<file path="src/rtl/instr_cache_pkg.sv">
// Shared types and helpers for the direct-mapped instruction cache.
// Holds the refill FSM encoding and the byte-address field widths.
// No ports; imported by instr_cache and icache_store.
package instr_cache_pkg;

  localparam int INSTR_W = 32;

  typedef enum logic [1:0] {
    IDLE   = 2'd0,
    REFILL = 2'd1,
    FINISH = 2'd2
  } state_e;

  // Width of the word-offset field inside a line.
  function automatic int off_w(input int words);
    return $clog2(words);
  endfunction

  // Width of the line-index field.
  function automatic int idx_w(input int lines);
    return $clog2(lines);
  endfunction

  // Tag width: everything above byte bits, word offset and index.
  function automatic int tag_w(input int addr_w, input int lines, input int words);
    return addr_w - 2 - $clog2(lines) - $clog2(words);
  endfunction

endpackage

</file>
<file path="src/rtl/icache_store.sv">
// Tag/data/valid storage for instr_cache: one combinational read port.
// Latency: reads are combinational; word, tag and valid writes land at the next edge.
// Backpressure: none, every write request is accepted in the cycle it is presented.
// Ports: rd_idx_i/rd_off_i -> rd_tag_o/rd_data_o/rd_valid_o (lookup);
//        word_we_i/wr_idx_i/wr_off_i/wr_data_i (refill word), tag_we_i/tag_i (line tag),
//        valid_set_i (mark wr_idx_i valid), inv_all_i (clear every valid bit).
module icache_store
  import instr_cache_pkg::*;
#(
  parameter int LINES = 16,
  parameter int WORDS = 4,
  parameter int TAG_W = 26,
  parameter int IDX_W = idx_w(LINES),
  parameter int OFF_W = off_w(WORDS)
) (
  input  logic               clk,
  input  logic               rst,
  input  logic [IDX_W-1:0]   rd_idx_i,
  input  logic [OFF_W-1:0]   rd_off_i,
  output logic [TAG_W-1:0]   rd_tag_o,
  output logic [INSTR_W-1:0] rd_data_o,
  output logic               rd_valid_o,
  input  logic               word_we_i,
  input  logic [IDX_W-1:0]   wr_idx_i,
  input  logic [OFF_W-1:0]   wr_off_i,
  input  logic [INSTR_W-1:0] wr_data_i,
  input  logic               tag_we_i,
  input  logic [TAG_W-1:0]   tag_i,
  input  logic               valid_set_i,
  input  logic               inv_all_i
);

  // Tag and data are plain RAM arrays with no reset; only valid bits need one.
  logic [INSTR_W-1:0] data_mem [LINES][WORDS];
  logic [TAG_W-1:0]   tag_mem  [LINES];
  logic [LINES-1:0]   valid_q, valid_d;

  assign rd_data_o  = data_mem[rd_idx_i][rd_off_i];
  assign rd_tag_o   = tag_mem[rd_idx_i];
  assign rd_valid_o = valid_q[rd_idx_i];

  always_ff @(posedge clk) begin
    if (word_we_i) data_mem[wr_idx_i][wr_off_i] <= wr_data_i;
    if (tag_we_i)  tag_mem[wr_idx_i]            <= tag_i;
  end

  // Invalidate-all wins over a simultaneous set of the refilled line.
  always_comb begin
    valid_d = valid_q;
    if (valid_set_i) valid_d[wr_idx_i] = 1'b1;
    if (inv_all_i)   valid_d = '0;
  end

  always_ff @(posedge clk) begin
    if (!rst) valid_q <= '0;
    else      valid_q <= valid_d;
  end

endmodule

</file>
<file path="src/rtl/instr_cache.sv">
// Direct-mapped read-only instruction cache between the fetch PC and slow instruction memory.
// Latency: hit returns data the same cycle; a miss stalls WORDS+2 cycles with an ack every cycle.
// Backpressure: stall_o holds fetch during refill; memory paces the refill via mem_req_o/mem_ack_i.
// Ports: clk, rst (sync active-low); req_i/addr_i/inv_i lookup; data_o/hit_o/stall_o result;
//        mem_req_o/mem_addr_o/mem_ack_i/mem_data_i word refill interface.
// Build option ICACHE_PERF_EN adds saturating hit_cnt_o / miss_cnt_o counters.
module instr_cache
  import instr_cache_pkg::*;
#(
  parameter int LINES  = 16,
  parameter int WORDS  = 4,
  parameter int ADDR_W = 32
) (
  input  logic               clk,
  input  logic               rst,
  input  logic               req_i,
  input  logic [ADDR_W-1:0]  addr_i,
  input  logic               inv_i,
  output logic [INSTR_W-1:0] data_o,
  output logic               hit_o,
  output logic               stall_o,
  output logic               mem_req_o,
  output logic [ADDR_W-1:0]  mem_addr_o,
  input  logic               mem_ack_i,
  input  logic [INSTR_W-1:0] mem_data_i
`ifdef ICACHE_PERF_EN
  ,
  output logic [31:0]        hit_cnt_o,
  output logic [31:0]        miss_cnt_o
`endif
);

  localparam int OFF_W = off_w(WORDS);
  localparam int IDX_W = idx_w(LINES);
  localparam int TAG_W = tag_w(ADDR_W, LINES, WORDS);
  localparam int CNT_W = OFF_W + 1;

  logic [OFF_W-1:0] lk_off;
  logic [IDX_W-1:0] lk_idx;
  logic [TAG_W-1:0] lk_tag;
  logic             unused_byte_bits;

  assign lk_off = addr_i[2 +: OFF_W];
  assign lk_idx = addr_i[2+OFF_W +: IDX_W];
  assign lk_tag = addr_i[ADDR_W-1 -: TAG_W];
  assign unused_byte_bits = ^addr_i[1:0];

  state_e            state_q, state_d;
  logic [CNT_W-1:0]  cnt_q, cnt_d;
  logic [ADDR_W-1:0] base_q, base_d;
  logic [IDX_W-1:0]  idx_q, idx_d;
  logic              inv_seen_q, inv_seen_d;

  logic [TAG_W-1:0]   rd_tag;
  logic [INSTR_W-1:0] rd_data;
  logic               rd_valid;
  logic               word_we, tag_we, valid_set, miss;

  icache_store #(
    .LINES (LINES),
    .WORDS (WORDS),
    .TAG_W (TAG_W)
  ) u_store (
    .clk         (clk),
    .rst         (rst),
    .rd_idx_i    (lk_idx),
    .rd_off_i    (lk_off),
    .rd_tag_o    (rd_tag),
    .rd_data_o   (rd_data),
    .rd_valid_o  (rd_valid),
    .word_we_i   (word_we),
    .wr_idx_i    (idx_q),
    .wr_off_i    (cnt_q[OFF_W-1:0]),
    .wr_data_i   (mem_data_i),
    .tag_we_i    (tag_we),
    .tag_i       (base_q[ADDR_W-1 -: TAG_W]),
    .valid_set_i (valid_set),
    .inv_all_i   (inv_i)
  );

  always_comb begin
    state_d    = state_q;
    cnt_d      = cnt_q;
    base_d     = base_q;
    idx_d      = idx_q;
    inv_seen_d = inv_seen_q;
    hit_o      = 1'b0;
    data_o     = '0;
    stall_o    = 1'b0;
    mem_req_o  = 1'b0;
    mem_addr_o = '0;
    word_we    = 1'b0;
    tag_we     = 1'b0;
    valid_set  = 1'b0;
    miss       = 1'b0;
    unique case (state_q)
      IDLE: begin
        // A same-cycle invalidate turns any lookup into a miss.
        hit_o   = req_i & rd_valid & (rd_tag == lk_tag) & ~inv_i;
        data_o  = hit_o ? rd_data : '0;
        miss    = req_i & ~hit_o;
        stall_o = miss;
        if (miss) begin
          state_d    = REFILL;
          base_d     = {lk_tag, lk_idx, {(OFF_W+2){1'b0}}};
          idx_d      = lk_idx;
          cnt_d      = '0;
          inv_seen_d = 1'b0;
        end
      end
      REFILL: begin
        stall_o    = 1'b1;
        mem_req_o  = 1'b1;
        mem_addr_o = base_q + ADDR_W'({cnt_q, 2'b00});
        inv_seen_d = inv_seen_q | inv_i;
        if (mem_ack_i) begin
          word_we = 1'b1;
          cnt_d   = cnt_q + CNT_W'(1);
          if (cnt_q == CNT_W'(WORDS-1)) state_d = FINISH;
        end
      end
      FINISH: begin
        stall_o = 1'b1;
        tag_we  = 1'b1;
        // A line invalidated while it was being fetched must not become visible.
        valid_set = ~inv_seen_q & ~inv_i;
        state_d   = IDLE;
      end
      default: state_d = IDLE;
    endcase
  end

  always_ff @(posedge clk) begin
    if (!rst) begin
      state_q    <= IDLE;
      cnt_q      <= '0;
      base_q     <= '0;
      idx_q      <= '0;
      inv_seen_q <= 1'b0;
    end else begin
      state_q    <= state_d;
      cnt_q      <= cnt_d;
      base_q     <= base_d;
      idx_q      <= idx_d;
      inv_seen_q <= inv_seen_d;
    end
  end

`ifdef ICACHE_PERF_EN
  logic [31:0] hit_cnt_q, hit_cnt_d, miss_cnt_q, miss_cnt_d;

  always_comb begin
    hit_cnt_d  = hit_cnt_q;
    miss_cnt_d = miss_cnt_q;
    if (hit_o && (hit_cnt_q != 32'hFFFF_FFFF))  hit_cnt_d  = hit_cnt_q + 32'd1;
    if (miss && (miss_cnt_q != 32'hFFFF_FFFF))  miss_cnt_d = miss_cnt_q + 32'd1;
  end

  always_ff @(posedge clk) begin
    if (!rst) begin
      hit_cnt_q  <= '0;
      miss_cnt_q <= '0;
    end else begin
      hit_cnt_q  <= hit_cnt_d;
      miss_cnt_q <= miss_cnt_d;
    end
  end

  assign hit_cnt_o  = hit_cnt_q;
  assign miss_cnt_o = miss_cnt_q;
`endif

endmodule
</file>
<file path="config.mk">
export PLATFORM = ihp-sg13g2
export DESIGN_NAME = instr_cache
export DESIGN_NICKNAME = d
export VERILOG_FILES = /design/src/rtl/instr_cache_pkg.sv /design/src/rtl/icache_store.sv /design/src/rtl/instr_cache.sv
export SDC_FILE = /design/constraint.sdc
export NUM_CORES = 2
export LEC_CHECK = 0
export ABC_AREA = 1
export BUFFER_PORTS_ARGS = -buffer_cell sg13g2_buf_2
export CORE_ASPECT_RATIO = 2
export CORE_MARGIN = 30
export CORE_UTILIZATION = 50
export CTS_BUF_LIST = sg13g2_buf_8
export DETAILED_ROUTE_END_ITERATION = 6
export GPL_TIMING_DRIVEN = 1
export PLACE_DENSITY_LB_ADDON = 0.08
export SETUP_SLACK_MARGIN = 0.3
export SLEW_MARGIN = 20
export SYNTH_ARGS = -nofsm -noshare
export SYNTH_HDL_FRONTEND = slang
export SYNTH_HIERARCHICAL = 1
export SYNTH_SLANG_ARGS = --single-unit
</file>
<file path="constraint.sdc">
create_clock -name clk -period 2.65 [get_ports clk]
set_clock_uncertainty 0.05 [all_clocks]
set_input_delay 0.1325 -clock clk [delete_from_list [all_inputs] [get_ports clk]]
set_output_delay 0.1325 -clock clk [all_outputs]
set_load 0.01 [all_outputs]
</file>
==> After elaboration in Yosys (flattened, before gate mapping) <==
Memories as Yosys holds them, arrays and structs flattened.
Index checks and enable logic that the tools add are counted.
{ "op_classes": {"addsub": 2, "n_mul": 0, "div_mod_pow": 0, "order_cmp": 6, "n_eq_ne": 7, "n_shift": 0, "n_mux": 32, "bitwise_logic": 13, "n_reduce_logical": 10} }
{ "ops": {"columns": ["cell", "count"], "rows": [
  ["$mux W32", 6],
  ["$mux W128", 1],
  ["$bmux W32 S2", 1],
  ["$demux W32 S2", 1],
  ["$add A32 B5 Y32", 1],
  ["$eq A24 B24 Y1", 1],
  ["$or A16 B16 Y16", 1],
  ["$mux W1", 12],
  ["$lt A4 B5 Y1 const B", 2],
  ["$ge A3 B3 Y1 const B", 2],
  ["$mux W2", 3],
  ["$mux W3", 2],
  ["$ne A2 B2 Y1 const B", 3],
  ["$not A2 Y3", 2],
  ["$pmux W3 S2", 1],
  ["$reduce_and A3 Y1", 2],
  ["$and A1 B1 Y1", 5],
  ["$bmux W1 S4", 1],
  ["$demux W1 S4", 1],
  ["$ge A4 B1 Y1 const B", 1],
  ["$not A1 Y1", 4],
  ["$pmux W1 S2", 2],
  ["$pmux W2 S2", 1],
  ["$reduce_and A2 Y1", 2],
  ["other kinds (10)", 12]
]} }
{ "totals": {"register_bits": 54, "latch_bits": 0, "ramBits": 2432, "mem_bits_ro": 0, "input_bits": 69, "output_inout_bits": 67, "elab_cells": 78, "mem_count": 2} }
{ "mem_list": {"columns": ["memory", "words", "width", "read_ports", "rd_clocked_by_memory_dff", "write_ports", "line_no", "rtl"], "rows": [
  ["u_store.data_mem", 16, 128, 1, 0, 1, "icache_store.sv:34", "logic [INSTR_W-1:0] data_mem [LINES][WORDS];"],
  ["u_store.tag_mem", 16, 24, 1, 0, 1, "icache_store.sv:35", "logic [TAG_W-1:0] tag_mem [LINES];"]
]} }

==> Depth between registers and ports, before layout <==
{ "logic_depth": {"ltp_word": 9, "mapped_depth": 24, "depth_no_buf": 18} }

==> Cells and area by module <==
Netlist, hierarchy kept.
{ "by_module_without_submodules": {"columns": ["mod", "n_inst", "cells_each", "area_per_inst_um2", "seq_area_each_um2"], "rows": [
  ["icache_store", 1, 14149, 229901.5, 119924.6],
  ["instr_cache", 1, 406, 4804.0, 1665.6]
]} }

==> Worst setup path before layout <==
OpenSTA, ideal clock, no wires.
{ "synth_path": {"path_kind": "input to register", "start": "input addr_i[6]", "end": "register base_q[11]", "setup_ns": 0.124, "arrival_ns": 2.116, "required_ns": 2.476, "setup_slack_ns": 0.360, "stages": 22, "cell_sequence": "buf_8 buf_16 buf_16 buf_16 buf_16 buf_16 buf_16 buf_16 o21ai_1 nand3_1 a22oi_1 xnor2_1 nand2_1 nor3_1 nand3_1 o21ai_1 nor2b_1 buf_1 inv_1 buf_1 o21ai_1 a21oi_1"} }
{ "synth_between": {"elab_cells_between_ends": 10, "classes_between": "1 x eq/ne; 2 x mux; 5 x bitwise; 1 x reduce/logical; 1 x memory"} }
{ "synth_rtl": {"columns": ["item", "line_no", "rtl"], "rows": [
  ["from (decl)", "instr_cache.sv:17", "input logic [ADDR_W-1:0] addr_i,"],
  ["$mem_v2 Z16 W24", null, null],
  ["net rd_tag[17]", "instr_cache.sv:54", "logic [TAG_W-1:0] rd_tag;"],
  ["$eq A24 B24 Y1", "instr_cache.sv:99", "hit_o = req_i & rd_valid & (rd_tag == lk_tag) & ~inv_i;"],
  ["$and A1 B1 Y1 (2 in series)", "instr_cache.sv:99", null],
  ["$not A1 Y1", "instr_cache.sv:101", "miss = req_i & ~hit_o;"],
  ["$and A1 B1 Y1", "instr_cache.sv:101", null],
  ["$reduce_and A2 Y1 (no source line)", null, null],
  ["to (signal assigned)", "instr_cache.sv:143", "base_q <= base_d;"],
  ["to (decl)", "instr_cache.sv:50", "logic [ADDR_W-1:0] base_q, base_d;"]
]} }
The timed path passes the listed nets, and every way through them passes these cells. The select of a mux whose other input is x is not followed.
A chain may end at the register's enable or synchronous reset.

==> Final worst setup path <==
{ "layout_path": {"start": "memory u_store/tag_mem[6][3] in the netlist's numbering", "end": "output data_o[19]"} }
{ "layout_between": {"elab_chain_cells": 6} }
{ "layout_rtl": {"columns": ["item", "line_no", "rtl"], "rows": [
  ["from (decl)", "icache_store.sv:35", null],
  ["$mem_v2 Z16 W24", null, null],
  ["net rd_tag[3]", "instr_cache.sv:54", null],
  ["$eq A24 B24 Y1", "instr_cache.sv:99", null],
  ["$and A1 B1 Y1 (2 in series)", "instr_cache.sv:99", null],
  ["$mux W32", "instr_cache.sv:100", "data_o = hit_o ? rd_data : '0;"],
  ["$mux W32", "instr_cache.sv:96", "unique case (state_q)"],
  ["to (decl)", "instr_cache.sv:19", "output logic [INSTR_W-1:0] data_o,"]
]} }
The timed path passes the listed nets, and every way through them passes these cells.

==> metrics.sh <==
LAYOUT.CELLS.MOST_COMMON_LIST='sg13g2_nand2_1 (3,796), sg13g2_o21ai_1 (2,687), sg13g2_tiehi (2,482), sg13g2_dfrbpq_1 (2,476), sg13g2_buf_1 (1,817)'
GRT_ANTENNA_BEFORE_REPAIR=12
ROUTED_VIA_DENSITY=5.858
CRIT_PATH_MAX_INCR_DELAY_NS=0.36
CHIPHEIGHT_UM=1029
NUM-NETS-FINAL=18810
GLOBALROUTEOVERFLOWTOTAL=0
YS_TYPES=38
RUN_STATUS='finished, violations left'
CRITICALPATHCATEGORY='flop to output port'
SYNTH.AVG_CELL_AREA_SQ_UM=16.13
P_PER_AREA_nW_PER_UM2=302.7
FLOW.AREA_GROWTH_FROM_SYNTHESIS_PCT=11.94
TRITONCTS.NUM_BUFFERS=384
COMBINATIONAL_SHARE_OF_POWER_PCT=7.1
PROPORTION_OF_TOTAL_POWER_DUE_TO_NET_SWITCHING_PCT=17.64
CRIT_REQUIRED_NS=2.47
SLEW_VIOL_FINAL=0
DRCVIOLATIONCOUNT=0
FINAL_MIN_PERIOD_OVER_CLOCK_PERIOD_PCT=113.7
P_SWITCHING_mW=14.03
TOTALPOWERFINAL_mW=79.54
WORST_R2R_STARTPOINT='u_store/tag_mem[6][3]$_DFFE_PP_'
ROUTE.VIAS.TOTAL=109900
PLACE_HPWL_UM=431500
PATH_BUF_INV=7
CLKPWRFRAC_PCT=26.2
WORSTMARGINPINSLEW_NS=0.6257
DETAIL_ROUTE.FIRST_PASS.ITERATIONS=5
FIRST_PASS_GRT_WIRE_LENGTH_UM=812100
INTERNAL_POWER_mW=65.50
FLOORPLAN.DIE_AREA_SQ_UM=560200
FINALHOLDVIOLCOUNT=0
CLOCK_SINK_COUNT=2482
VIA_COUNT_OF_THE_FIRST_GLOBAL_ROUTING_PASS=106400
POSTSYNTHCELLCOUNT=14560
WORST_PATH_MAX_DELAY_CELL='sg13g2_a22oi_1'
DPL_WORST_SLACK_NS=-0.4899
SYNTH_AREA_SQ_UM=234700
ROWS=256
HOLD_PATH.CLASS='input port to flop'
CRIT_PATH_MAX_FANOUT=5
FAILED_CHECKS='fanout limit, setup timing'
HP-START='mem_data_i[20]'
CAP_VIOL_MAX_COUNT=0
CLOCK_TRANSITION_AT_THE_REGISTERS_OF_THE_REPORTED_PATHS_NS=0.03
LKG_PWR_nW=13920
FANOUT_VIOLATIONS=1
INSTANCES_NO_FILL=18750
SEQUENTIAL_SHARE_OF_POWER_PCT=66.7
HTREE_LEVELS=6
PLACEABLECOREAREA_SQ_UM=468200
FINAL.SETUP.TNS_NS=-11.07
FLOORPLAN.TAPCELLS=0
TIMING.FINAL.CRIT_PERIOD_NS=3.014
GRT_START_MAX_NET_PINS=9
YS_SEQ_ELEMENTS=2482
WL_METAL4_UM=28450
MOSTFREQUENTLAYOUTCELL='sg13g2_nand2_1'
FINALSETUPVIOLCOUNT=46
IO-PIN-COUNT=136
INITIALDRTVIOLATIONCOUNT=6853
CTS_ROOT_BUFFER='sg13g2_buf_8'
SETUP.WORST_PATH.END_CLASS='output port'
RELSLEWSLACK_PCT=75.05
DRT_WL_TOTAL_UM=559400
DP.CELLS=18190
GRT_SETUP_UNREPAIRED='true'
CRITPATHARRIVALTIME_NS=2.83
CTS.PATH.MAX_BUFFERS=4
PORT-BUFFER-COUNT=131
POSTLAYOUTCOREUTIL_PCT=56.12
PATH_CELLS='inv_2, a21oi_2, o21ai_1, a21oi_1, nor2_1, a22oi_1, buf_8, inv_8, a22oi_1, nand4_1, nor3_2, nand3_1, buf_8, buf_16, buf_2, nor2b_2, buf_2'
GP_ROUTABILITY_CONGESTION=0.5134
WL_METAL2_UM=287500
DR_WL_METAL3_UM=243400
YS_WARN_COUNT=4
CTS_TREE='built'
POST_ROUTE_CELLS_DRIVE_ABOVE_1_SHARE_PCT=7.426
CRITICAL_PATH.TOP_DELAY_FAMILY='buffers and inverters'
CLK_LATENCY_NS=0.53
GLOBALROUTETOTALUTIL_PCT=12.46
AVGROUTEDWIREPERCELL_UM=29.83
DRT.ANTENNA.VIOLATING_NETS=0
DIE_W_UM=544.5
CRIT_PATH_START_KIND='flop'
FMAX_MHz=331.8
WORST_SLACK_NS=-0.3638
INITIAL_CELL_DENSITY_OF_THE_CORE_PCT=50.13
FIRST_ELEMENT_OF_THE_CRITICAL_PATH='u_store/tag_mem[6][3]$_DFFE_PP_'
SYNTH-SEQ-AREA-SHARE_PCT=51.81
MAX-VDD-IR-DROP_mV=19.95
[metrics by stage]
| stage | instance area [sq um] | hold slack, ns |
|---|---|---|
| floorplan | 252700 | 0.1818 |
| global placement | 250700 | 0.2243 |
| detailed placement | 250700 | 0.2259 |
| CTS | 261900 | 0.001341 |
| global route | 262700 | 0.001961 |
| finish | 262700 | 0.1306 |
[area by class of cell]
class / instances / area, sq um
clock buffer: 393 / 9270
multi-input combinational: 9999 / 84600
tie: 2484 / 18030
fill: 26440 / 205500
clock inverter: 1 / 18.14
sequential: 2482 / 121600
antenna: 9 / 48.99
inverter: 685 / 3810
timing repair buffer: 2701 / 25360
[power groups by stage]
stage / Combinational, mW / Sequential (mW) / Clock [mW]
after floorplan: 3.95 / 53.4 / 0
after detailed placement: 5.42 / 53.6 / 0
after global routing: 6.26 / 53.1 / 22.2
after global placement: 5.35 / 53.6 / 0
final: 5.62 / 53.0 / 20.9
after CTS: 5.53 / 53.0 / 20.9
[sequential cells by signal, summed over array words and instances (netlist names)]
| signal | count |
|---|---|
| base_q | 25 |
| u_store/tag_mem | 384 |
| cnt_q | 3 |
| idx_q | 3 |
| inv_seen_q | 1 |
| state_q | 2 |
| u_store/data_mem | 2048 |
| u_store/valid_q | 16 |
[per-layer routing]
metal | vias to the layer above | track usage [%] | share of wire (%)
Metal4 | 30 | 0.5557 | 5.1
Metal3 | 2996 | 19.76 | 43
Metal5 | - | 0 | 0.033
Metal1 | 55600 | - | -
Metal2 | 51230 | 30.53 | 51
[cells by family after synthesis]
kind of cell              count (synthesis)  share of synthesized area (%)
xor gates and xnor gates                 12                        0.07421
muxes                                    17                         0.1314
other                                     3                       0.009277
DFF                                    2482                          51.81
AOI/OAI and AO/OA                      3362                          13.10
buffers and inverters                  2071                          12.27
and+or+nand+nor                        6608                          22.61
[worst reg2reg max path, stage by stage, from the launching register on]
cell and delay (ns):
sg13g2_dfrbpq_2 0.19, sg13g2_inv_2 0.03, sg13g2_a21oi_2 0.05, sg13g2_o21ai_1 0.06
sg13g2_a21oi_1 0.12, sg13g2_nor2_1 0.06, sg13g2_a22oi_1 0.36, sg13g2_buf_8 0.19
sg13g2_inv_8 0.03, sg13g2_buf_1 0.07, sg13g2_a21oi_2 0.07, sg13g2_nand4_1 0.13
sg13g2_nor4_2 0.12, sg13g2_nand3_1 0.15, sg13g2_o21ai_1 0.15, sg13g2_buf_1 0.10
sg13g2_nor2b_1 0.06, sg13g2_buf_2 0.09, sg13g2_nor2_2 0.06, sg13g2_buf_2 0.09
sg13g2_nand2_1 0.05, sg13g2_a21oi_1 0.07
[timing repair]
item,CTS,global route
resized for setup,78,59
hold buffers,67,5
setup buffers,53,37
hold endpoints to repair,142,5
pin swaps,31,25
endpoints found under the setup margin,507,780
[cell usage after synthesis]
library cell | number | area [sq um]
sg13g2_a21o_1 | 8 | 101.6
sg13g2_a21oi_1 | 597 | 5416
sg13g2_a21oi_2 | 5 | 72.58
sg13g2_a221oi_1 | 21 | 304.8
sg13g2_a22oi_1 | 44 | 477.3
sg13g2_and2_1 | 10 | 90.72
sg13g2_and3_1 | 1 | 12.70
sg13g2_and4_1 | 1 | 14.52
sg13g2_buf_1 | 272 | 1974
sg13g2_buf_16 | 68 | 3084
sg13g2_buf_2 | 145 | 1315
sg13g2_buf_4 | 285 | 4137
sg13g2_buf_8 | 616 | 14530
sg13g2_dfrbpq_1 | 2482 | 121600
sg13g2_inv_1 | 677 | 3685
sg13g2_inv_2 | 6 | 43.55
sg13g2_inv_4 | 1 | 10.89
sg13g2_inv_8 | 1 | 18.14
sg13g2_mux2_1 | 17 | 308.4
sg13g2_nand2_1 | 3804 | 27610
sg13g2_nand2_2 | 82 | 892.7
sg13g2_nand2b_1 | 632 | 5734
sg13g2_nand3_1 | 1358 | 12320
sg13g2_nand3b_1 | 149 | 1892
sg13g2_nand4_1 | 10 | 108.9
sg13g2_nor2_1 | 420 | 3048
sg13g2_nor2_2 | 2 | 21.77
sg13g2_nor2b_1 | 53 | 480.8
sg13g2_nor2b_2 | 1 | 12.70
sg13g2_nor3_1 | 72 | 653.2
sg13g2_nor3_2 | 6 | 97.98
sg13g2_nor4_1 | 6 | 65.32
sg13g2_o21ai_1 | 2687 | 24380
sg13g2_or2_2 | 1 | 10.89
sg13g2_tiehi | 2 | 14.52
sg13g2_tielo | 1 | 7.258
sg13g2_xnor2_1 | 10 | 145.2
sg13g2_xor2_1 | 2 | 29.03
[path summary, 6_finish.rpt]
kind	slack (ns)	depth (start not counted)	end
hold reg to reg	0.23	2	u_store/data_mem[12][98]$_DFFE_PP_
setup / recovery	-0.36	17	data_o[19]
hold / removal	0.13	3	u_store/data_mem[1][20]$_DFFE_PP_
setup reg to reg	0.16	21	cnt_q[1]$_SDFFE_PN0P_
Note: power is estimated with default switching activity, not from simulation.
